`config.mk`:
```
export PLATFORM = asap7
export DESIGN_NAME = priority_interrupt_controller_16
export DESIGN_NICKNAME = d
export VERILOG_FILES = /design/src/rtl/priority_interrupt_controller_16_pkg.sv /design/src/rtl/priority_interrupt_controller_16_irq_priority_select.sv /design/src/rtl/priority_interrupt_controller_16.sv
export SDC_FILE = /design/constraint.sdc
export NUM_CORES = 1
export LEC_CHECK = 0
export BUFFER_PORTS_ARGS = -buffer_cell BUFx4_ASAP7_75t_R
export CAP_MARGIN = 20
export CORE_UTILIZATION = 48
export CORNER = WC
export DETAILED_ROUTE_END_ITERATION = 16
export PLACE_DENSITY = 0.84
export SETUP_SLACK_MARGIN = 10.0
export SLEW_MARGIN = 15
export SYNTH_ARGS = -nofsm -noshare
export SYNTH_HDL_FRONTEND = slang
export SYNTH_HIERARCHICAL = 1
export SYNTH_MINIMUM_KEEP_SIZE = 0
export SYNTH_SLANG_ARGS = --single-unit
```
`constraint.sdc`:
```
# times in ps, capacitances in fF
create_clock -name Clock_In -period 495 [get_ports Clock_In]
set_input_delay 24.75 -clock Clock_In [delete_from_list [all_inputs] [get_ports Clock_In]]
set_output_delay 24.75 -clock Clock_In [all_outputs]
set_load 5 [all_outputs]
```
`src/rtl/priority_interrupt_controller_16_pkg.sv`:
```
// Shared constants and FSM state encoding for the 16-source interrupt controller.
`default_nettype none

package priority_interrupt_controller_16_pkg;

  localparam int NUM_SOURCES  = 16;
  localparam int VECTOR_WIDTH = $clog2(NUM_SOURCES);

  typedef enum logic [1:0] {
    IDLE    = 2'd0,
    REQUEST = 2'd1,
    SERVICE = 2'd2
  } pic_state_t;

endpackage

`default_nettype wire

```
`src/rtl/priority_interrupt_controller_16_irq_priority_select.sv`:
```
// Combinational 16:4 priority encoder; the highest set bit wins, index 0 when none set.
`default_nettype none

module irq_priority_select
  import priority_interrupt_controller_16_pkg::*;
(
  input  logic [NUM_SOURCES-1:0]  i_masked_pending,
  output logic [VECTOR_WIDTH-1:0] o_index,
  output logic                    o_any
);

  always_comb begin
    o_index = '0;
    for (int i = 0; i < NUM_SOURCES; i++) begin
      if (i_masked_pending[i]) begin
        o_index = VECTOR_WIDTH'(i);
      end
    end
  end

  assign o_any = |i_masked_pending;

endmodule

`default_nettype wire

```
`src/rtl/priority_interrupt_controller_16.sv`:
```
// Sixteen-source edge-captured interrupt controller with request/ack/EOI handshake.
`default_nettype none

module priority_interrupt_controller_16
  import priority_interrupt_controller_16_pkg::*;
(
  input  logic                    Clock_In,
  input  logic                    Reset_n_In,
  input  logic                    Enable_In,
  input  logic [NUM_SOURCES-1:0]  Request_In,
  input  logic [NUM_SOURCES-1:0]  Mask_In,
  input  logic                    Ack_In,
  input  logic                    Eoi_In,
  output logic                    Irq_Out,
  output logic [VECTOR_WIDTH-1:0] Vector_Out,
  output logic                    In_Service_Out,
  output logic [NUM_SOURCES-1:0]  Pending_Out
);

  pic_state_t               r_state;
  logic [NUM_SOURCES-1:0]   r_req_prev;
  logic [NUM_SOURCES-1:0]   r_pending;
  logic                     r_irq;
  logic [VECTOR_WIDTH-1:0]  r_vector;
  logic                     r_in_service;

  pic_state_t               w_state_nxt;
  logic                     w_irq_nxt;
  logic [VECTOR_WIDTH-1:0]  w_vector_nxt;
  logic                     w_in_service_nxt;
  logic [NUM_SOURCES-1:0]   w_clr;
  logic [NUM_SOURCES-1:0]   w_edge;
  logic [NUM_SOURCES-1:0]   w_pending_nxt;
  logic [NUM_SOURCES-1:0]   w_masked;
  logic [VECTOR_WIDTH-1:0]  w_sel;
  logic                     w_any;

  assign w_edge        = Request_In & ~r_req_prev;
  assign w_masked      = r_pending & ~Mask_In;
  // Set is applied after clear so a new edge on the acknowledged source is kept.
  assign w_pending_nxt = (r_pending & ~w_clr) | w_edge;

  irq_priority_select u_select (
    .i_masked_pending (w_masked),
    .o_index          (w_sel),
    .o_any            (w_any)
  );

  always_ff @(posedge Clock_In or negedge Reset_n_In) begin
    if (!Reset_n_In) begin
      r_state      <= IDLE;
      r_req_prev   <= '0;
      r_pending    <= '0;
      r_irq        <= 1'b0;
      r_vector     <= '0;
      r_in_service <= 1'b0;
    end else begin
      r_state      <= w_state_nxt;
      r_req_prev   <= Request_In;
      r_pending    <= w_pending_nxt;
      r_irq        <= w_irq_nxt;
      r_vector     <= w_vector_nxt;
      r_in_service <= w_in_service_nxt;
    end
  end

  always_comb begin
    w_state_nxt      = r_state;
    w_irq_nxt        = r_irq;
    w_vector_nxt     = r_vector;
    w_in_service_nxt = r_in_service;
    w_clr            = '0;
    case (r_state)
      IDLE: begin
        if (Enable_In && w_any) begin
          w_state_nxt  = REQUEST;
          w_irq_nxt    = 1'b1;
          w_vector_nxt = w_sel;
        end
      end
      REQUEST: begin
        // Ack takes precedence: the CPU acknowledged the vector it was shown.
        if (Ack_In) begin
          w_clr            = NUM_SOURCES'(1) << r_vector;
          w_state_nxt      = SERVICE;
          w_irq_nxt        = 1'b0;
          w_in_service_nxt = 1'b1;
        end else if (!Enable_In || !w_any) begin
          w_state_nxt  = IDLE;
          w_irq_nxt    = 1'b0;
          w_vector_nxt = '0;
        end else begin
          w_vector_nxt = w_sel;
        end
      end
      SERVICE: begin
        if (Eoi_In) begin
          w_state_nxt      = IDLE;
          w_in_service_nxt = 1'b0;
          w_vector_nxt     = '0;
        end
      end
      default: begin
        w_state_nxt      = IDLE;
        w_irq_nxt        = 1'b0;
        w_vector_nxt     = '0;
        w_in_service_nxt = 1'b0;
      end
    endcase
  end

  assign Irq_Out        = r_irq;
  assign Vector_Out     = r_vector;
  assign In_Service_Out = r_in_service;
  assign Pending_Out    = r_pending;

endmodule

`default_nettype wire
```
`asap7_excerpts/config.mk`:
```
# Some lines of asap7/config.mk
# The design's config.mk overrides what is set with ?=.
export DONT_USE_CELLS          = *x1p*_ASAP7* *xp*_ASAP7*
export DONT_USE_CELLS          += SDF* ICG*
export MIN_ROUTING_LAYER       ?= M2
export MIN_CLK_ROUTING_LAYER   ?= M4
export MAX_ROUTING_LAYER       ?= M7
```
`asap7_excerpts/tech.lef`:
```
# Some lines of asap7/lef/asap7_tech_1x_201209.lef
LAYER M2
  TYPE ROUTING ;
  DIRECTION HORIZONTAL ;
  WIDTH 0.018 ;
  PITCH 0.045 0.036 ;
END M2
LAYER M3
  TYPE ROUTING ;
  DIRECTION VERTICAL ;
  PITCH 0.036 ;
  WIDTH 0.018 ;
END M3
LAYER M4
  TYPE ROUTING ;
  DIRECTION HORIZONTAL ;
  PITCH 0.048 ;
  WIDTH 0.024 ;
END M4
LAYER M5
  TYPE ROUTING ;
  DIRECTION VERTICAL ;
  PITCH 0.048 ;
  WIDTH 0.024 ;
END M5
LAYER M6
  TYPE ROUTING ;
  DIRECTION HORIZONTAL ;
  PITCH 0.064 ;
  WIDTH 0.032 ;
END M6
LAYER M7
  TYPE ROUTING ;
  DIRECTION VERTICAL ;
  PITCH 0.064 ;
  WIDTH 0.032 ;
  TYPE ROUTING ;
  DIRECTION VERTICAL ;
END M7
# Some lines of asap7/lef/asap7sc7p5t_28_R_1x_220121a.lef
SITE asap7sc7p5t
  CLASS CORE ;
  SIZE 0.054 BY 0.270 ;
END asap7sc7p5t
```
`asap7_excerpts/setRC.tcl`:
```
# Some lines of asap7/setRC.tcl
# Resistance in kohm and capacitance in fF, per um of wire. Final timing uses extracted values instead.
set_layer_rc -layer M2 -resistance 4.62311E-02 -capacitance 1.84542E-01
set_layer_rc -layer M3 -resistance 3.63251E-02 -capacitance 1.53955E-01
set_layer_rc -layer M4 -resistance 2.03083E-02 -capacitance 1.89434E-01
set_layer_rc -layer M5 -resistance 1.93005E-02 -capacitance 1.71593E-01
set_layer_rc -layer M6 -resistance 1.18619E-02 -capacitance 1.76146E-01
set_layer_rc -layer M7 -resistance 1.25311E-02 -capacitance 1.47030E-01
set_wire_rc -signal -resistance 3.23151E-02 -capacitance 1.73323E-01
set_wire_rc -clock -resistance 5.13971E-02 -capacitance 1.44549E-01
```
`asap7_excerpts/cells.lib`:
```
/* Parts of the Liberty data used for synthesis and timing (excerpt, values as in the source).
   Cells: for some kinds of gate, the type with the most total area after synthesis (run 1). It also
   covers part of the worst setup path after layout (run 1). Some of that path's arcs have their
   delay table, with only the index points near the path's slews and loads. Units and nominal
   conditions, the same in each file, are given once. Other cells, attributes and tables are
   omitted. */
/* asap7/lib/NLDM/asap7sc7p5t_AO_RVT_SS_nldm_211120.lib.gz */
library (asap7sc7p5t_AO_RVT_SS_nldm_211120) {
  delay_model : table_lookup;
  capacitive_load_unit (1,ff);
  leakage_power_unit : "1pW";
  time_unit : "1ps";
  voltage_unit : "1V";
  input_threshold_pct_fall : 50;
  input_threshold_pct_rise : 50;
  nom_temperature : 100;
  nom_voltage : 0.63;
  output_threshold_pct_fall : 50;
  output_threshold_pct_rise : 50;
  slew_lower_threshold_pct_fall : 10;
  slew_lower_threshold_pct_rise : 10;
  slew_upper_threshold_pct_fall : 90;
  slew_upper_threshold_pct_rise : 90;
  operating_conditions (PVT_0P63V_100C) {
    process : 1;
    temperature : 100;
    voltage : 0.63;
  }
  cell (AO21x1_ASAP7_75t_R) {
    area : 0.08748;
    leakage_power () {
      value : 1595.57;
    }
    pin (Y) {
      direction : output;
      function : "(A1 * A2) + (B)";
      max_capacitance : 46.08;
    }
    pin (A1) {
      direction : input;
      capacitance : 0.514506;
    }
    pin (A2) {
      direction : input;
      capacitance : 0.528252;
    }
    pin (B) {
      direction : input;
      capacitance : 0.529141;
    }
  }
}
/* asap7/lib/NLDM/asap7sc7p5t_INVBUF_RVT_SS_nldm_220122.lib.gz */
library (asap7sc7p5t_INVBUF_RVT_SS_nldm_211120) {
  cell (INVx1_ASAP7_75t_R) {
    area : 0.04374;
    leakage_power () {
      value : 707.158;
    }
    pin (Y) {
      direction : output;
      function : "!A";
      max_capacitance : 46.08;
    }
    pin (A) {
      direction : input;
      capacitance : 0.578766;
    }
  }
}
/* asap7/lib/NLDM/asap7sc7p5t_OA_RVT_SS_nldm_211120.lib.gz */
library (asap7sc7p5t_OA_RVT_SS_nldm_211120) {
  lu_table_template (delay_template_7x7_x1) {
    variable_1 : input_net_transition;
    variable_2 : total_output_net_capacitance;
  }
  cell (OAI21x1_ASAP7_75t_R) {
    area : 0.11664;
    pin (Y) {
      direction : output;
      function : "(!A1 * !A2) + (!B)";
      max_capacitance : 46.08;
      timing () {
        related_pin : "A2";
        timing_sense : negative_unate;
        timing_type : combinational;
        cell_rise (delay_template_7x7_x1) {
          index_1 ("10, 20");
          index_2 ("1.44, 2.88, 5.76");
          values ( \
            "20.9956, 30.1969, 48.4706", \
            "23.5581, 32.7193, 51.0865" \
          );
        }
      }
    }
    pin (A1) {
      direction : input;
      capacitance : 1.02824;
    }
    pin (A2) {
      direction : input;
      capacitance : 0.874367;
    }
    pin (B) {
      direction : input;
      capacitance : 1.16756;
    }
  }
}
/* asap7/lib/NLDM/asap7sc7p5t_SEQ_RVT_SS_nldm_220123.lib */
library (asap7sc7p5t_SEQ_RVT_SS_nldm_220123) {
  lu_table_template (delay_template_7x7) {
    variable_1 : input_net_transition;
    variable_2 : total_output_net_capacitance;
  }
  cell (DFFASRHQNx1_ASAP7_75t_R) {
    area : 0.37908;
    leakage_power () {
      value : 4004.39;
    }
    pin (QN) {
      direction : output;
      function : "IQN";
      max_capacitance : 46.08;
      timing () {
        related_pin : "CLK";
        timing_sense : non_unate;
        timing_type : rising_edge;
        cell_rise (delay_template_7x7) {
          index_1 ("40, 80");
          index_2 ("0.72, 1.44, 2.88, 5.76");
          values ( \
            "87.9139, 96.0466, 109.524, 131.846", \
            "98.813, 106.946, 120.426, 142.748" \
          );
        }
      }
    }
    pin (CLK) {
      direction : input;
      capacitance : 0.433982;
    }
    pin (D) {
      direction : input;
      capacitance : 0.527811;
    }
    pin (RESETN) {
      direction : input;
      capacitance : 0.704025;
    }
    pin (SETN) {
      direction : input;
      capacitance : 1.02641;
    }
    ff (IQN,IQNN) {
      clear : "!SETN";
      clocked_on : "CLK";
      next_state : "!D";
      preset : "!RESETN";
    }
  }
}
/* asap7/lib/NLDM/asap7sc7p5t_SIMPLE_RVT_SS_nldm_211120.lib.gz */
library (asap7sc7p5t_SIMPLE_RVT_SS_nldm_211120) {
  lu_table_template (delay_template_7x7_x1) {
    variable_1 : input_net_transition;
    variable_2 : total_output_net_capacitance;
  }
  cell (AND2x4_ASAP7_75t_R) {
    area : 0.1458;
    pin (Y) {
      direction : output;
      function : "(A * B)";
      max_capacitance : 184.32;
      timing () {
        related_pin : "B";
        timing_sense : positive_unate;
        timing_type : combinational;
        cell_fall (delay_template_7x7_x1) {
          index_1 ("20, 40, 80");
          index_2 ("2.88, 5.76");
          values ( \
            "32.4194, 37.0414", \
            "39.4953, 43.9945", \
            "50.3322, 55.2363" \
          );
        }
      }
    }
    pin (A) {
      direction : input;
      capacitance : 0.952813;
    }
    pin (B) {
      direction : input;
      capacitance : 0.914873;
    }
  }
  cell (NOR2x1_ASAP7_75t_R) {
    area : 0.08748;
    leakage_power () {
      value : 1352.53;
    }
    pin (Y) {
      direction : output;
      function : "(!A * !B)";
      max_capacitance : 46.08;
      timing () {
        related_pin : "A";
        timing_sense : negative_unate;
        timing_type : combinational;
        cell_fall (delay_template_7x7_x1) {
          index_1 ("40, 80");
          index_2 ("1.44, 2.88, 5.76");
          values ( \
            "28.3449, 35.9602, 49.8647", \
            "38.8807, 49.1963, 65.5221" \
          );
        }
      }
    }
    pin (A) {
      direction : input;
      capacitance : 0.940205;
    }
    pin (B) {
      direction : input;
      capacitance : 0.955654;
    }
  }
  cell (OR2x2_ASAP7_75t_R) {
    area : 0.08748;
    pin (Y) {
      direction : output;
      function : "(A) + (B)";
      max_capacitance : 92.16;
      timing () {
        related_pin : "A";
        timing_sense : positive_unate;
        timing_type : combinational;
        cell_fall (delay_template_7x7_x1) {
          index_1 ("10, 20, 40");
          index_2 ("1.44, 2.88");
          values ( \
            "36.8618, 42.101", \
            "39.4118, 44.6492", \
            "44.2834, 49.4875" \
          );
        }
      }
    }
    pin (A) {
      direction : input;
      capacitance : 0.473034;
    }
    pin (B) {
      direction : input;
      capacitance : 0.486821;
    }
  }
  cell (OR4x1_ASAP7_75t_R) {
    area : 0.10206;
    leakage_power () {
      value : 1032.95;
    }
    pin (Y) {
      direction : output;
      function : "(A) + (B) + (C) + (D)";
      max_capacitance : 46.08;
    }
    pin (A) {
      direction : input;
      capacitance : 0.553988;
    }
    pin (B) {
      direction : input;
      capacitance : 0.50988;
    }
    pin (C) {
      direction : input;
      capacitance : 0.505853;
    }
    pin (D) {
      direction : input;
      capacitance : 0.524946;
    }
  }
}
```
# After elaboration in Yosys (flattened, before gate mapping)

Index checks and enable logic that the tools add are counted.

$mul: 0
Equality and inequality tests: 7
Muxes and demuxes: 34
Divide/modulo/power cells: 0
Reduce and logical (&&, ||, !) cells: 10
$lt $le $gt $ge: 0
Shift operators: 1
Bitwise operators: 9
Add/subtract/negate cells: 0

Operator list:

| cell                                                | number |
|---|---|
| AND 16 bit                                          | 3 |
| two-way mux 4 bit                                   | 12 |
| inverter 16 bit                                     | 3 |
| two-way mux 16 bit                                  | 2 |
| bitwise OR 16 bit                                   | 1 |
| OR reduction 16 bit                                 | 1 |
| << shifter 1 x 4 -> 16 bit, first input constant    | 1 |
| two-way mux 2 bit                                   | 6 |
| two-way mux 3 bit                                   | 4 |
| one-hot mux 4 bit (3 select lines)                  | 1 |
| AND reduction 3 bit                                 | 4 |
| != test 2 bit, second input constant                | 4 |
| two-way mux 1 bit                                   | 6 |
| one-hot mux 1 bit (3 select lines)                  | 2 |
| one-hot mux 2 bit (3 select lines)                  | 1 |
| != test 3 bit, second input constant                | 1 |
| equality test 2 x 1 -> 1 bit, second input constant | 1 |
| equality test 2 bit, second input constant          | 1 |
| zero test 1 bit                                     | 2 |
| zero test 2 bit                                     | 1 |
| inverter 1 bit                                      | 2 |
| logical AND 1 bit                                   | 1 |
| logical OR 1 bit                                    | 1 |

Latch bits: 0
RAM bits: 0
Input port bits: 37
ROM bits: 0
Logic and storage cells: 67
Memories kept: 0
Bits in registers: 40

# Depth between registers and ports, before layout

Gate-level depths: netlist (run 1).

Depth in word-level cells: 20
Depth in mapped cells: 11

# Hierarchy

Netlist (run 1), hierarchy kept.

Modules (own cells, without submodules):

| module                           | instances | cells each | area an instance (um^2) |
|---|---|---|---|
| priority_interrupt_controller_16 | 1         | 152        | 24.961 |
| irq_priority_select              | 1         | 31         | 2.697 |

# Least setup slack after synthesis (run 1)

OpenSTA, ideal clock, no wires.

Path type: register to register
Start point: register r_pending[10] (netlist: Pending_Out[10])
End point: register r_vector[0] (netlist: Vector_Out[0])
Path buffers: 3
Arrival time: 520.9 ps
Period minus slack after synthesis: 531.8 ps
Setup slack: -36.8 ps
Cell stages (with the launch flop): 12
Cells stage by stage: DFFASRHQNx1 NOR2x1 OR2x2 OR3x1 OR2x2 BUFx6f OR5x2 AND2x2 AND3x1 BUFx6f AO32x1 BUFx3

Elaborated cells between the ends (all ways): 17
Classes of those cells: 1 x eq/ne; 10 x mux; 1 x bitwise; 5 x reduce/logical

RTL lines:

| item                               | RTL line                                                   | source |
|---|---|---|
| from (decl)                        | priority_interrupt_controller_16.sv:22                     | `logic [NUM_SOURCES-1:0] r_pending;` |
| from (signal assigned)             | priority_interrupt_controller_16.sv:60                     | `r_pending <= w_pending_nxt;` |
| AND 16 bit *                       | priority_interrupt_controller_16.sv:39                     | `assign w_masked = r_pending & ~Mask_In;` |
| net w_masked[10]                   | priority_interrupt_controller_16.sv:34                     | `logic [NUM_SOURCES-1:0] w_masked;` |
| OR reduction 16 bit *              | priority_interrupt_controller_16_irq_priority_select.sv:21 | `assign o_any = \|i_masked_pending;` |
| net w_any                          | priority_interrupt_controller_16.sv:36                     | `logic w_any;` |
| zero test 1 bit                    | priority_interrupt_controller_16.sv:88                     | `end else if (!Enable_In \|\| !w_any) begin` |
| logical OR 1 bit                   | priority_interrupt_controller_16.sv:88                     |  |
| two-way mux 4 bit                  | priority_interrupt_controller_16.sv:88                     |  |
| two-way mux 4 bit                  | priority_interrupt_controller_16.sv:83                     | `if (Ack_In) begin` |
| one-hot mux 4 bit (3 select lines) | priority_interrupt_controller_16.sv:73                     | `case (r_state)` |
| to (signal assigned)               | priority_interrupt_controller_16.sv:62                     | `r_vector <= w_vector_nxt;` |
| to (decl)                          | priority_interrupt_controller_16.sv:24                     | `logic [VECTOR_WIDTH-1:0] r_vector;` |

The timed path passes the listed nets; every way through them passes the cells marked *. The select of a mux whose other input is x is not followed.
A chain may end at the register's enable or synchronous reset.

# Final worst setup path (run 1)

Start point: register r_pending[10] (netlist: Pending_Out[10])
End point: register r_vector[2] (netlist: Vector_Out[2])

Same word-level chain as after synthesis.

# Use of the excerpt's cells after synthesis (run 1)

Instances and area:

| cell             | number | area (um^2) |
|---|---|---|
| DFFASRHQNx1      | 40     | 15.163 |
| AO21x1           | 19     | 1.662 |
| NOR2x1           | 19     | 1.662 |
| INVx1            | 27     | 1.181 |
| OR4x1            | 8      | 0.816 |
| OR2x2            | 6      | 0.525 |
| OAI21x1          | 2      | 0.233 |
| other types (19) | 62     | 6.415 |
| total            | 183    | 27.658 |

# Cell delays on the worst setup path of the routed design (run 1)

With extracted wires. A load is pins plus wire; the timer also models wire resistance, so a delay can differ from the table's value at that load.

Path type: register to register
Clock arrival at the launching flip-flop: 77.7 ps

Arc by arc:

| cell        | pins      | edge in and out | wire delay to the input (ps) | input slew (ps) | load (fF) | arc delay (ps) | output arrival (ps) |
|---|---|---|---|---|---|---|---|
| DFFASRHQNx1 | CLK -> QN | rise -> rise    | 0.0                          | 53.8            | 1.57      | 101.0          | 178.7 |
| NOR2x1      | A -> Y    | rise -> fall    | 0.1                          | 43.4            | 1.80      | 31.1           | 210.0 |
| OR2x2       | B -> Y    | fall -> fall    | 0.2                          | 31.6            | 1.29      | 41.9           | 252.0 |
| OR3x1       | A -> Y    | fall -> fall    | 0.1                          | 16.7            | 1.25      | 46.6           | 298.6 |
| OR2x2       | A -> Y    | fall -> fall    | 0.1                          | 24.5            | 0.92      | 38.6           | 337.3 |
| OR5x2       | D -> Y    | fall -> fall    | 0.0                          | 14.7            | 1.01      | 85.2           | 422.6 |
| AND2x4      | B -> Y    | fall -> fall    | 0.1                          | 29.4            | 2.03      | 34.4           | 457.0 |
| OAI21x1     | A2 -> Y   | fall -> rise    | 0.1                          | 12.8            | 2.04      | 25.4           | 482.6 |
| AO32x1      | A2 -> Y   | rise -> rise    | 0.3                          | 45.2            | 0.79      | 43.1           | 526.0 |

Arrival time: 526.0 ps
Required time: 545.9 ps
Setup slack: 19.8 ps

==> out/results.ini, run 1 <==
[run_status]
status = finished clean

[power_and_ir_drop]
clkPwrFrac_pct = 21.6
p_comb_share_pct = 33.9
ir_worst_vdd_mv = 1.230
leakage_nw = 400.1
sw_frac_of_total_pct = 34.96
powerDensity_nw_per_um2 = 4504
intPower_w = 0.0001174
pwr-share-seq_pct = 44.5
p_sw_w = 0.00006330

[synthesis]
postSynthCellCount = 183
synth.top_cell.area_share_pct = 54.82
synth_area_leaders = DFFASRHQNx1, AO21x1, NOR2x1
yosysTopAreaCell = DFFASRHQNx1
yosysWarnings = 33
yosysSeqAreaShare_pct = 54.82
synth_area_per_cell_um2 = 0.1511
ys_ff_latch = 40
netlist_area_um2 = 27.66
synth_cell_types = 26

[min_path]
min_path_cells = 3
min-delay-start = Request_In[10]
min_to = r_req_prev[10]
hold_path_class = input port to flip-flop

[global_route]
grt_usage_pct = 8.597
grt_pass1_vias = 2154
grt_max_degree = 41
grt-ovfl-total = 0
grt_pass1_wl_um = 974

[critical_path]
r2r-start = Pending_Out[10]
cp-end-kind = flip-flop
crit_buf_inv = 0
critPathKind = flip-flop to flip-flop
max_stage_delay_ps = 101
start_kind = flip-flop
cp.arrival_ps = 526
r2r_slack_ps = 20
worstPathMaxFanout = 4
cp.required_ps = 546
crit_slowest_cell = DFFASRHQNx1
crit_top_cell = OR2x2
regToRegEndpoint = Vector_Out[2]
reg2reg_depth = 8
path_cells = NOR2x1 > OR2x2 > OR3x1 > OR2x2 > OR5x2 > AND2x4 > OAI21x1 > AO32x1
cp_top_family = simple AND/OR/NAND/NOR gates

[finish]
n_antenna_cell = 0
final_layout_size_suffix_gt1_share_pct = 42.33
fin_area_um2 = 40.20
final_nets = 363
syn_to_final_growth_pct = 45.34

[sta]
period_share_pct = 95.99
fin_crit_ps = 475.2
setup_viol = 0
maxSlewViolCount = 0
hold_slack_ps = 3.383
max_slew_margin_pct = 59.92
finClkSkew_ps = 8.054
grt_setup_unrepaired = false
tightest_slew_ps = 128.3
max_clock_freq_ghz = 2.105
hold_viol_final = 0

[die]
die_area_um2 = 91.97
coreArea_um2 = 55.11
die_w_um = 9.590
io_pins = 59
die_h_um = 9.590
start_util_pct = 50.19
row_count = 27

[clock_tree]
cts_tree = done
postCtsSetupBuffers = 0
cts_root_buf = BUFx2
clock-sinks = 40
cts_buffer_depth = 2
clk_latency_ps = 79
cts_hold_buf = 37
clk_pin_slew_ps = 54
numCtsBuffers = 5
h-tree-depth = 2

[drt]
vias = 2220
wl_m2_um = 208
drt_drc_violations_left = 0
route.m4.wl_um = 55
wire_per_inst_um = 1.650
wirelength_um = 627
ant_nets = 0
first_pass_iters = 4
drtIter0Drc = 58
avgViaCountPerCell = 5.842
dr_wl_m3_um = 333

[placed_design]
place_area_um2 = 35.84
routabilityCongestion = 0.5384
hpwl_um = 456.3
portBuffers = 58

[run]
cap_violations = 0

[worst register-to-register path: stages (launching register included)]
cell	delay [ps]
DFFASRHQNx1	101
NOR2x1	31
OR2x2	42
OR3x1	47
OR2x2	39
OR5x2	85
AND2x4	34
OAI21x1	26
AO32x1	43
[metal layers]
metal  up-vias  part of all wire [%]  track usage (%)
M7           -                     0                0
M3         138                    53            18.46
M1         850                     -                -
M6           0                     0                0
M5           0                   4.8            3.144
M4          36                   8.8            3.285
M2        1196                    33            17.06
[power by group through the flow]
| stage | logic, W | registers [W] | clock network (W) |
|---|---|---|---|
| final | 0.0000614 | 0.0000807 | 0.0000390 |
| after global routing | 0.0000638 | 0.0000812 | 0.0000411 |
| after global placement | 0.0000551 | 0.0000823 | 0 |
| after CTS | 0.0000598 | 0.0000805 | 0.0000391 |
| after floorplan | 0.0000442 | 0.0000784 | 0 |
| after detailed placement | 0.0000556 | 0.0000826 | 0 |
[sequential cells by signal, indices dropped and copies added (netlist names)]
register / count
Pending_Out: 16
r_req_prev: 16
r_state: 2
Irq_Out: 1
In_Service_Out: 1
Vector_Out: 4
[stage by stage]
stage / power (W) / utilization, % / TNS, ps / setup slack, ps / cells
finish: 0.0001811 / 72.94 / 0 / 19.83 / 380
floorplan: 0.0001225 / - / -132.7 / -33.19 / 222
global route: 0.0001862 / 72.94 / 0 / 12.52 / 380
global placement: 0.0001374 / 65.03 / 0 / 37.76 / 323
detailed placement: 0.0001382 / 65.03 / 0 / 29.79 / 323
CTS: 0.0001794 / 71.22 / 0 / 21.08 / 367
[cell type report]
type,count,area (um^2)
clock buffers,7,0.6415
multi-input cells,97,9.769
tie cells,40,1.750
fillers,260,14.92
inverters,32,1.516
repair buffers,110,9.783
well taps,54,1.575
flip-flops and latches,40,15.16
[layout by cell type (no fill, tap or decap), drive strengths merged, types with 2 or more instances in the layout]
master / instances
TIEHI: 40
OR2: 6
OR4: 8
AO22: 6
NOR2: 19
AO32: 6
AND4: 2
BUF: 117
INV: 32
AOI21: 12
AND3: 6
OAI21: 2
OR3: 5
AO21: 19
DFFASRHQN: 40
[how the worst max path moves through the flow]
stage | from | endpoint | slack [ps] | cells after the start
global placement | Pending_Out[10] | Vector_Out[2] | 38 | 8
finish | Pending_Out[10] | Vector_Out[2] | 20 | 8
detailed placement | Pending_Out[10] | Vector_Out[2] | 30 | 8
global route | Pending_Out[10] | Vector_Out[2] | 13 | 8
CTS | Pending_Out[10] | Vector_Out[2] | 21 | 8
floorplan | Pending_Out[10] | Vector_Out[0] | -33 | 11
[cell usage after synthesis]
| cell | number |
|---|---|
| AO22x2 | 6 |
| OR2x2 | 6 |
| AND4x1 | 2 |
| DFFASRHQNx1 | 40 |
| OAI21x1 | 2 |
| OR5x2 | 1 |
| OA21x2 | 1 |
| AO21x1 | 19 |
| BUFx6f | 3 |
| BUFx2 | 6 |
| OR3x1 | 5 |
| BUFx3 | 4 |
| AND2x2 | 1 |
| AOI21x1 | 12 |
| OR4x1 | 8 |
| AND3x1 | 6 |
| NOR2x1 | 19 |
| OA211x2 | 1 |
| TIEHIx1 | 1 |
| AO221x1 | 1 |
| INVx1 | 27 |
| INVx4 | 1 |
| AO32x1 | 6 |
| NAND2x1 | 1 |
| INVx3 | 1 |
| INVx2 | 3 |
[logic make-up after synthesis]
family | count (synthesis) | share of synthesized area (%)
other cells | 1 | 0.1581
flops | 40 | 54.82
simple gates | 49 | 16.18
buf+inv | 45 | 9.910
compound gates | 48 | 18.92
Power figures use the tool's default switching activity.
==> inputs of run 2 (changes only) <==
--- a/config.mk
+++ b/config.mk
@@ -7,10 +7,12 @@
 export LEC_CHECK = 0
 export BUFFER_PORTS_ARGS = -buffer_cell BUFx4_ASAP7_75t_R
 export CAP_MARGIN = 20
-export CORE_UTILIZATION = 48
+export CELL_PAD_IN_SITES_DETAIL_PLACEMENT = 0
+export CELL_PAD_IN_SITES_GLOBAL_PLACEMENT = 1
+export CORE_UTILIZATION = 38
 export CORNER = WC
 export DETAILED_ROUTE_END_ITERATION = 16
-export PLACE_DENSITY = 0.84
+export PLACE_DENSITY = 0.83
 export SETUP_SLACK_MARGIN = 10.0
 export SLEW_MARGIN = 15
 export SYNTH_ARGS = -nofsm -noshare
==> run 2 against run 1 <==
  * Non-clock buffer count grew 6
  * Via count down 0.32%
  * Worst hold slack improved by 4.3 ps
  * Clock power rose by 5%
  * Global-route usage fell by 1.2 points
  * Utilization decreased by 15 points
  * Final area up 1.8%
  * Sequential share of layout area decreased by 0.69 points
  * Setup slack worse by 6.1 ps
  * First-iteration DRC count down 24%
  * Clock skew up 1.3 ps
  * Critical path depth did not move
  * Largest cell class unchanged
  * Highest routed layer unchanged
==> out/results.ini, run 2 (synthesized netlist as in run 1, its figures left out) <==
[run_status]
status = finished clean  ; unchanged

[global_route]
grt_usage_pct = 7.420  ; was 8.597%
grt_pass1_wl_mm = 1.033  ; was 974 um
grt_pass1_vias = 2224  ; was 2154
grt-ovfl-total = 0  ; unchanged
grt_max_degree = 41  ; unchanged

[die]
coreArea_um2 = 70.96  ; was 55.11 um^2
die_w_um = 10.53  ; was 9.590 um
row_count = 31  ; was 27
io_pins = 59  ; unchanged
start_util_pct = 38.98  ; was 50.19%
die_area_um2 = 110.9  ; was 91.97 um^2
die_h_um = 10.53  ; was 9.590 um

[sta]
tns_ps = 0  ; unchanged
setup_viol = 0  ; unchanged
grt_setup_unrepaired = true  ; was false
hold_slack_ps = 7.670  ; was 3.383 ps
period_share_pct = 97.22  ; was 95.99%
hold_viol_final = 0  ; unchanged
maxSlewViolCount = 0  ; unchanged
max_clock_freq_ghz = 2.078  ; was 2.105 GHz
finClkSkew_ps = 9.310  ; was 8.054 ps
fin_crit_ps = 481.3  ; was 475.2 ps
max_slew_margin_pct = 57.47  ; was 59.92%
tightest_slew_ps = 136.1  ; was 128.3 ps

[critical_path]
cp-end-kind = flip-flop  ; unchanged
r2r-start = Pending_Out[11]  ; was Pending_Out[10]
reg2reg_depth = 8  ; unchanged
worstPathMaxFanout = 4  ; unchanged
cp.arrival_ps = 536  ; was 526 ps
cp.required_ps = 549  ; was 546 ps
critPathKind = flip-flop to flip-flop  ; unchanged
start_kind = flip-flop  ; unchanged
r2r_slack_ps = 14  ; was 20 ps
regToRegEndpoint = Vector_Out[0]  ; was Vector_Out[2]

[clock_tree]
h-tree-depth = 2  ; unchanged
numCtsBuffers = 5  ; unchanged
clk_pin_slew_ps = 62  ; was 54 ps
clock-sinks = 40  ; unchanged
cts_root_buf = BUFx2  ; unchanged
cts_buffer_depth = 2  ; unchanged
clk_latency_ps = 82  ; was 79 ps
cts_tree = done  ; unchanged

[placed_design]
portBuffers = 58  ; unchanged
routabilityCongestion = 0.5532  ; was 0.5384
dp.cells = 331  ; was 323
hpwl_um = 481.3  ; was 456.3 um

[finish]
n_antenna_cell = 0  ; unchanged
fin_util_pct = 57.69  ; was 72.94%
final_nets = 369  ; was 363
syn_to_final_growth_pct = 48.02  ; was 45.34%
final_common_cell = BUFx2  ; was BUFx4
final_cell_mix = BUFx2, BUFx4, DFFASRHQNx1, TIEHIx1, INVx1  ; was BUFx4, BUFx2, DFFASRHQNx1, TIEHIx1, INVx1
final_cells = 395  ; was 380
final_layout_size_suffix_gt1_share_pct = 43.54  ; was 42.33%

[power_and_ir_drop]
intPower_w = 0.0001168  ; was 0.0001174 W
pwr-share-seq_pct = 44.1  ; was 44.5%
leakage_nw = 406.7  ; was 400.1 nW
powerDensity_nw_per_um2 = 4491  ; was 4504 nW/um^2
clkPwrFrac_pct = 22.2  ; was 21.6%
p_sw_w = 0.00006666  ; was 0.00006330 W
sw_frac_of_total_pct = 36.25  ; was 34.96%
total_power_w = 0.0001839  ; was 0.0001811 W
ir_worst_vdd_mv = 1.279  ; was 1.230 mV
p_comb_share_pct = 33.7  ; was 33.9%

[min_path]
hold_path_class = input port to flip-flop  ; unchanged
min-delay-start = Eoi_In  ; was Request_In[10]
min_path_cells = 4  ; was 3
min_to = In_Service_Out  ; was r_req_prev[10]

[drt]
drt_drc_violations_left = 0  ; unchanged
wirelength_um = 643  ; was 627 um
avgViaCountPerCell = 5.603  ; was 5.842
ant_nets = 0  ; unchanged
wire_per_inst_um = 1.628  ; was 1.650 um
first_pass_iters = 4  ; unchanged
drtIter0Drc = 44  ; was 58
vias = 2213  ; was 2220

[run]
cap_violations = 0  ; unchanged

[run 2: power by group through the flow]
stage,clock (W),combinational [W],sequential (W)
6_report,0.0000409,0.0000619,0.0000810
2_1_floorplan,0,0.0000442,0.0000784
3_3_place_gp,0,0.0000555,0.0000829
5_1_grt,0.0000436,0.0000647,0.0000817
4_1_cts,0.0000414,0.0000618,0.0000810
3_5_place_dp,0,0.0000558,0.0000831
[run 2: critical path: stages, from the launching register on]
cell and delay, ps:
DFFASRHQNx1 104, NOR2x1 33, OR2x2 42, OR3x1 46, OR2x2 39, OR5x2 85
AND2x4 35, OAI21x1 27, AO32x1 43
[run 2: timing repair]
| action | CTS | global route |
|---|---|---|
| setup buffers | 0 | 1 |
| endpoints found under the hold margin | 75 | 1 |
| hold buffers | 54 | 1 |
| setup endpoints to repair | 0 | 1 |
[run 2: metrics by stage]
step                      cell area (um^2)  setup WS, ps
after floorplan                      29.42        -33.19
after global placement               36.07         35.75
after detailed placement             36.07         30.53
after CTS                            40.79         20.85
after global routing                 40.94         8.825
final                                40.94         13.74
[run 2: how the worst max path moves through the flow]
stage | startpoint | endpoint | slack [ps] | depth (start not counted)
2_1_floorplan | Pending_Out[10] | Vector_Out[0] | -33 | 11
3_3_place_gp | Pending_Out[10] | Vector_Out[2] | 36 | 8
3_5_place_dp | Pending_Out[11] | Vector_Out[1] | 31 | 8
4_1_cts | Pending_Out[11] | Vector_Out[0] | 21 | 8
5_1_grt | Pending_Out[11] | Vector_Out[2] | 9 | 8
6_report | Pending_Out[11] | Vector_Out[0] | 14 | 8
[run 2: layout make-up]
class / count / area [um^2]
fill: 391 / 30.02
clock inverter: 2 / 0.1750
multi-input combinational: 97 / 9.769
timing repair buffer: 116 / 10.22
sequential: 40 / 15.16
tie: 40 / 1.750
inverter: 32 / 1.516
tap: 62 / 1.808
clock buffer: 6 / 0.5395
[run 2: metal layers]
metal  part of all wire [%]  up-vias  wire length (um)  track usage (%)
M5                      3.9        0                25            2.333
M7                        0        -                 0                0
M3                       51      114               330            15.50
M6                        0        0                 0                0
M1                        -      863                 -                -
M2                       36     1203               231            15.24
M4                      8.6       33                55            3.049
==> inputs of run 3 (changes only) <==
--- a/config.mk
+++ b/config.mk
@@ -12,6 +12,7 @@
 export CORE_UTILIZATION = 38
 export CORNER = WC
 export DETAILED_ROUTE_END_ITERATION = 16
+export GPL_TIMING_DRIVEN = 0
 export PLACE_DENSITY = 0.83
 export SETUP_SLACK_MARGIN = 10.0
 export SLEW_MARGIN = 15
==> run 3 against run 2 <==
  * Non-clock buffer count is 9 higher
  * Utilization is 0.92 points higher
  * First-iteration DRC count stayed put
  * Fmax is 0.60% higher
  * Wire length is 6.1% lower
  * Sequential cell count stayed put
  * Combinational power is 11% higher
  * Critical path depth stayed put
  * Critical endpoint is now Vector_Out[1]
  * Clock power is 5.4% lower
==> out/results.ini, run 3 (synthesized netlist as in run 1, its figures left out) <==
[clock_tree]
h-tree-depth = 2  ; unchanged
numCtsBuffers = 5  ; unchanged
cts_tree = done  ; unchanged
clock-sinks = 40  ; unchanged
clk_pin_slew_ps = 53  ; was 62 ps
cts_root_buf = BUFx2  ; unchanged
clk_latency_ps = 79  ; was 82 ps
cts_buffer_depth = 2  ; unchanged

[finish]
n_antenna_cell = 0  ; unchanged
syn_to_final_growth_pct = 50.40  ; was 48.02%
final_cell_mix = BUFx2, BUFx4, DFFASRHQNx1, TIEHIx1, INVx1  ; unchanged
nFillCells = 385  ; was 391
final_layout_size_suffix_gt1_share_pct = 44.87  ; was 43.54%
final_nets = 378  ; was 369
final_common_cell = BUFx2  ; unchanged

[critical_path]
crit_top_cell = OR2x2  ; unchanged
worstPathMaxFanout = 4  ; unchanged
critPathKind = flip-flop to flip-flop  ; unchanged
cp-end-kind = flip-flop  ; unchanged
cp.required_ps = 543  ; was 549 ps
start_kind = flip-flop  ; unchanged
cp.arrival_ps = 527  ; was 536 ps
crit_slowest_cell = DFFASRHQNx1  ; unchanged
path_cells = NOR2x1 > OR2x2 > OR3x1 > OR2x2 > OR5x2 > AND2x4 > OAI21x1 > AO32x1  ; unchanged
max_stage_delay_ps = 102  ; was 104 ps

[sta]
max_clock_freq_ghz = 2.090  ; was 2.078 GHz
maxSlewViolCount = 0  ; unchanged
fin_crit_ps = 478.4  ; was 481.3 ps
period_share_pct = 96.65  ; was 97.22%
finClkSkew_ps = 9.520  ; was 9.310 ps
tns_ps = 0  ; unchanged
hold_viol_final = 0  ; unchanged
max_slew_margin_pct = 65.38  ; was 57.47%
tightest_slew_ps = 110.8  ; was 136.1 ps
setup_viol = 0  ; unchanged
grt_setup_unrepaired = true  ; unchanged

[run_status]
status = finished clean  ; unchanged

[drt]
avgViaCountPerCell = 5.514  ; was 5.603
dr_wl_m3_um = 298  ; was 330 um
drt_drc_violations_left = 0  ; unchanged
wirelength_um = 604  ; was 643 um
wire_per_inst_um = 1.499  ; was 1.628 um
first_pass_iters = 3  ; was 4
drtIter0Drc = 44  ; unchanged
vias = 2222  ; was 2213
route.m4.wl_um = 61  ; was 55 um
ant_nets = 0  ; unchanged
wl_m2_um = 219  ; was 231 um

[placed_design]
hpwl_um = 452.3  ; was 481.3 um
routabilityCongestion = 0.5326  ; was 0.5532
portBuffers = 58  ; unchanged

[global_route]
grt_max_degree = 41  ; unchanged
grt_usage_pct = 6.852  ; was 7.420%
grt-ovfl-total = 0  ; unchanged
grt_pass1_vias = 2135  ; was 2224
grt_pass1_wl_um = 947  ; was 1.033 mm

[die]
die_w_um = 10.53  ; unchanged
die_h_um = 10.53  ; unchanged
io_pins = 59  ; unchanged
coreArea_um2 = 70.96  ; unchanged
die_area_um2 = 110.9  ; unchanged
start_util_pct = 38.98  ; unchanged
row_count = 31  ; unchanged

[min_path]
hold_path_class = input port to flip-flop  ; unchanged

[run]
cap_violations = 0  ; unchanged

[power_and_ir_drop]
total_power_w = 0.0001842  ; was 0.0001839 W
ir_worst_vdd_mv = 1.209  ; was 1.279 mV
powerDensity_nw_per_um2 = 4427  ; was 4491 nW/um^2
leakage_nw = 419.3  ; was 406.7 nW

-- run 3: cell types whose count changed in the layout (fill, tap and decap cells not counted), sizes merged --
cell,previous run,this run
INV,34,32
BUF,122,132
-- run 3: where the power goes --
| group | internal [W] | leakage [nW] | switching, W | total (W) |
|---|---|---|---|---|
| Sequential | 0.0000722 | 108 | 0.00000436 | 0.0000767 |
| Clock | 0.0000162 | 9.90 | 0.0000225 | 0.0000387 |
| Combinational | 0.0000321 | 301 | 0.0000363 | 0.0000688 |
| Total | 0.000121 | 419 | 0.0000632 | 0.000184 |
-- run 3: cell type report --
type,count,area [um^2],share of cell area (%)
multi-input cells,97,9.769,23.48
repair buffers,118,10.37,24.92
well taps,62,1.808,4.346
clock buffers,7,0.6415,1.542
tie cells,40,1.750,4.206
inverters,32,1.516,3.645
plain buffers,7,0.5832,1.402
flip-flops and latches,40,15.16,36.45
-- run 3: worst paths after layout --
kind                                   end  slack [ps]             from  cells past startpoint
setup / recovery             Vector_Out[1]          17  Pending_Out[14]                      8
hold / removal                  r_state[0]           7           Ack_In                      3
setup reg to reg             Vector_Out[1]          17  Pending_Out[14]                      8
hold reg to reg             Pending_Out[6]          87    r_req_prev[6]                      1
max in group asynchronous  Pending_Out[10]         431       Reset_n_In                      4
min in group asynchronous   Pending_Out[9]          14       Reset_n_In                      4
-- run 3: critical path, delay by kind of cell, from the launching register on --
| family | cells | cell delay [ps] |
|---|---|---|
| AOI/OAI and AO/OA | 2 | 72 |
| DFF | 1 | 102 |
| and+or+nand+nor | 6 | 274 |
-- run 3: routing by layer --
layer	GRT usage (%)	vias up	part of all wire (%)
M2	14.64	1192	36
M4	3.159	34	10
M5	2.256	0	4.0
M7	0	-	0
M3	13.51	116	49
M1	-	880	-
M6	0	0	0
-- run 3: stage by stage --
step | hold WS, ps | cell area [um^2] | utilization, % | setup slack, ps | instances
floorplan | -3.498 | 29.42 | - | -33.19 | 222
global placement | 44.51 | 37.15 | 52.35 | -51.78 | 342
detailed placement | 44.50 | 37.15 | 52.35 | -52.96 | 342
CTS | 0.5379 | 40.43 | 56.98 | 11.61 | 387
global route | 0.6179 | 41.60 | 58.62 | 5.735 | 403
finish | 6.798 | 41.60 | 58.62 | 16.59 | 403
-- run 3: timing repair --
| action | 4_1_cts | 5_1_grt |
|---|---|---|
| endpoints found under the hold margin | 73 | 14 |
| setup buffers | 5 | 2 |
| hold buffers | 39 | 14 |
| cloned | 0 | 0 |
| pin swaps | 12 | 9 |
| setup endpoints to repair | 6 | 4 |
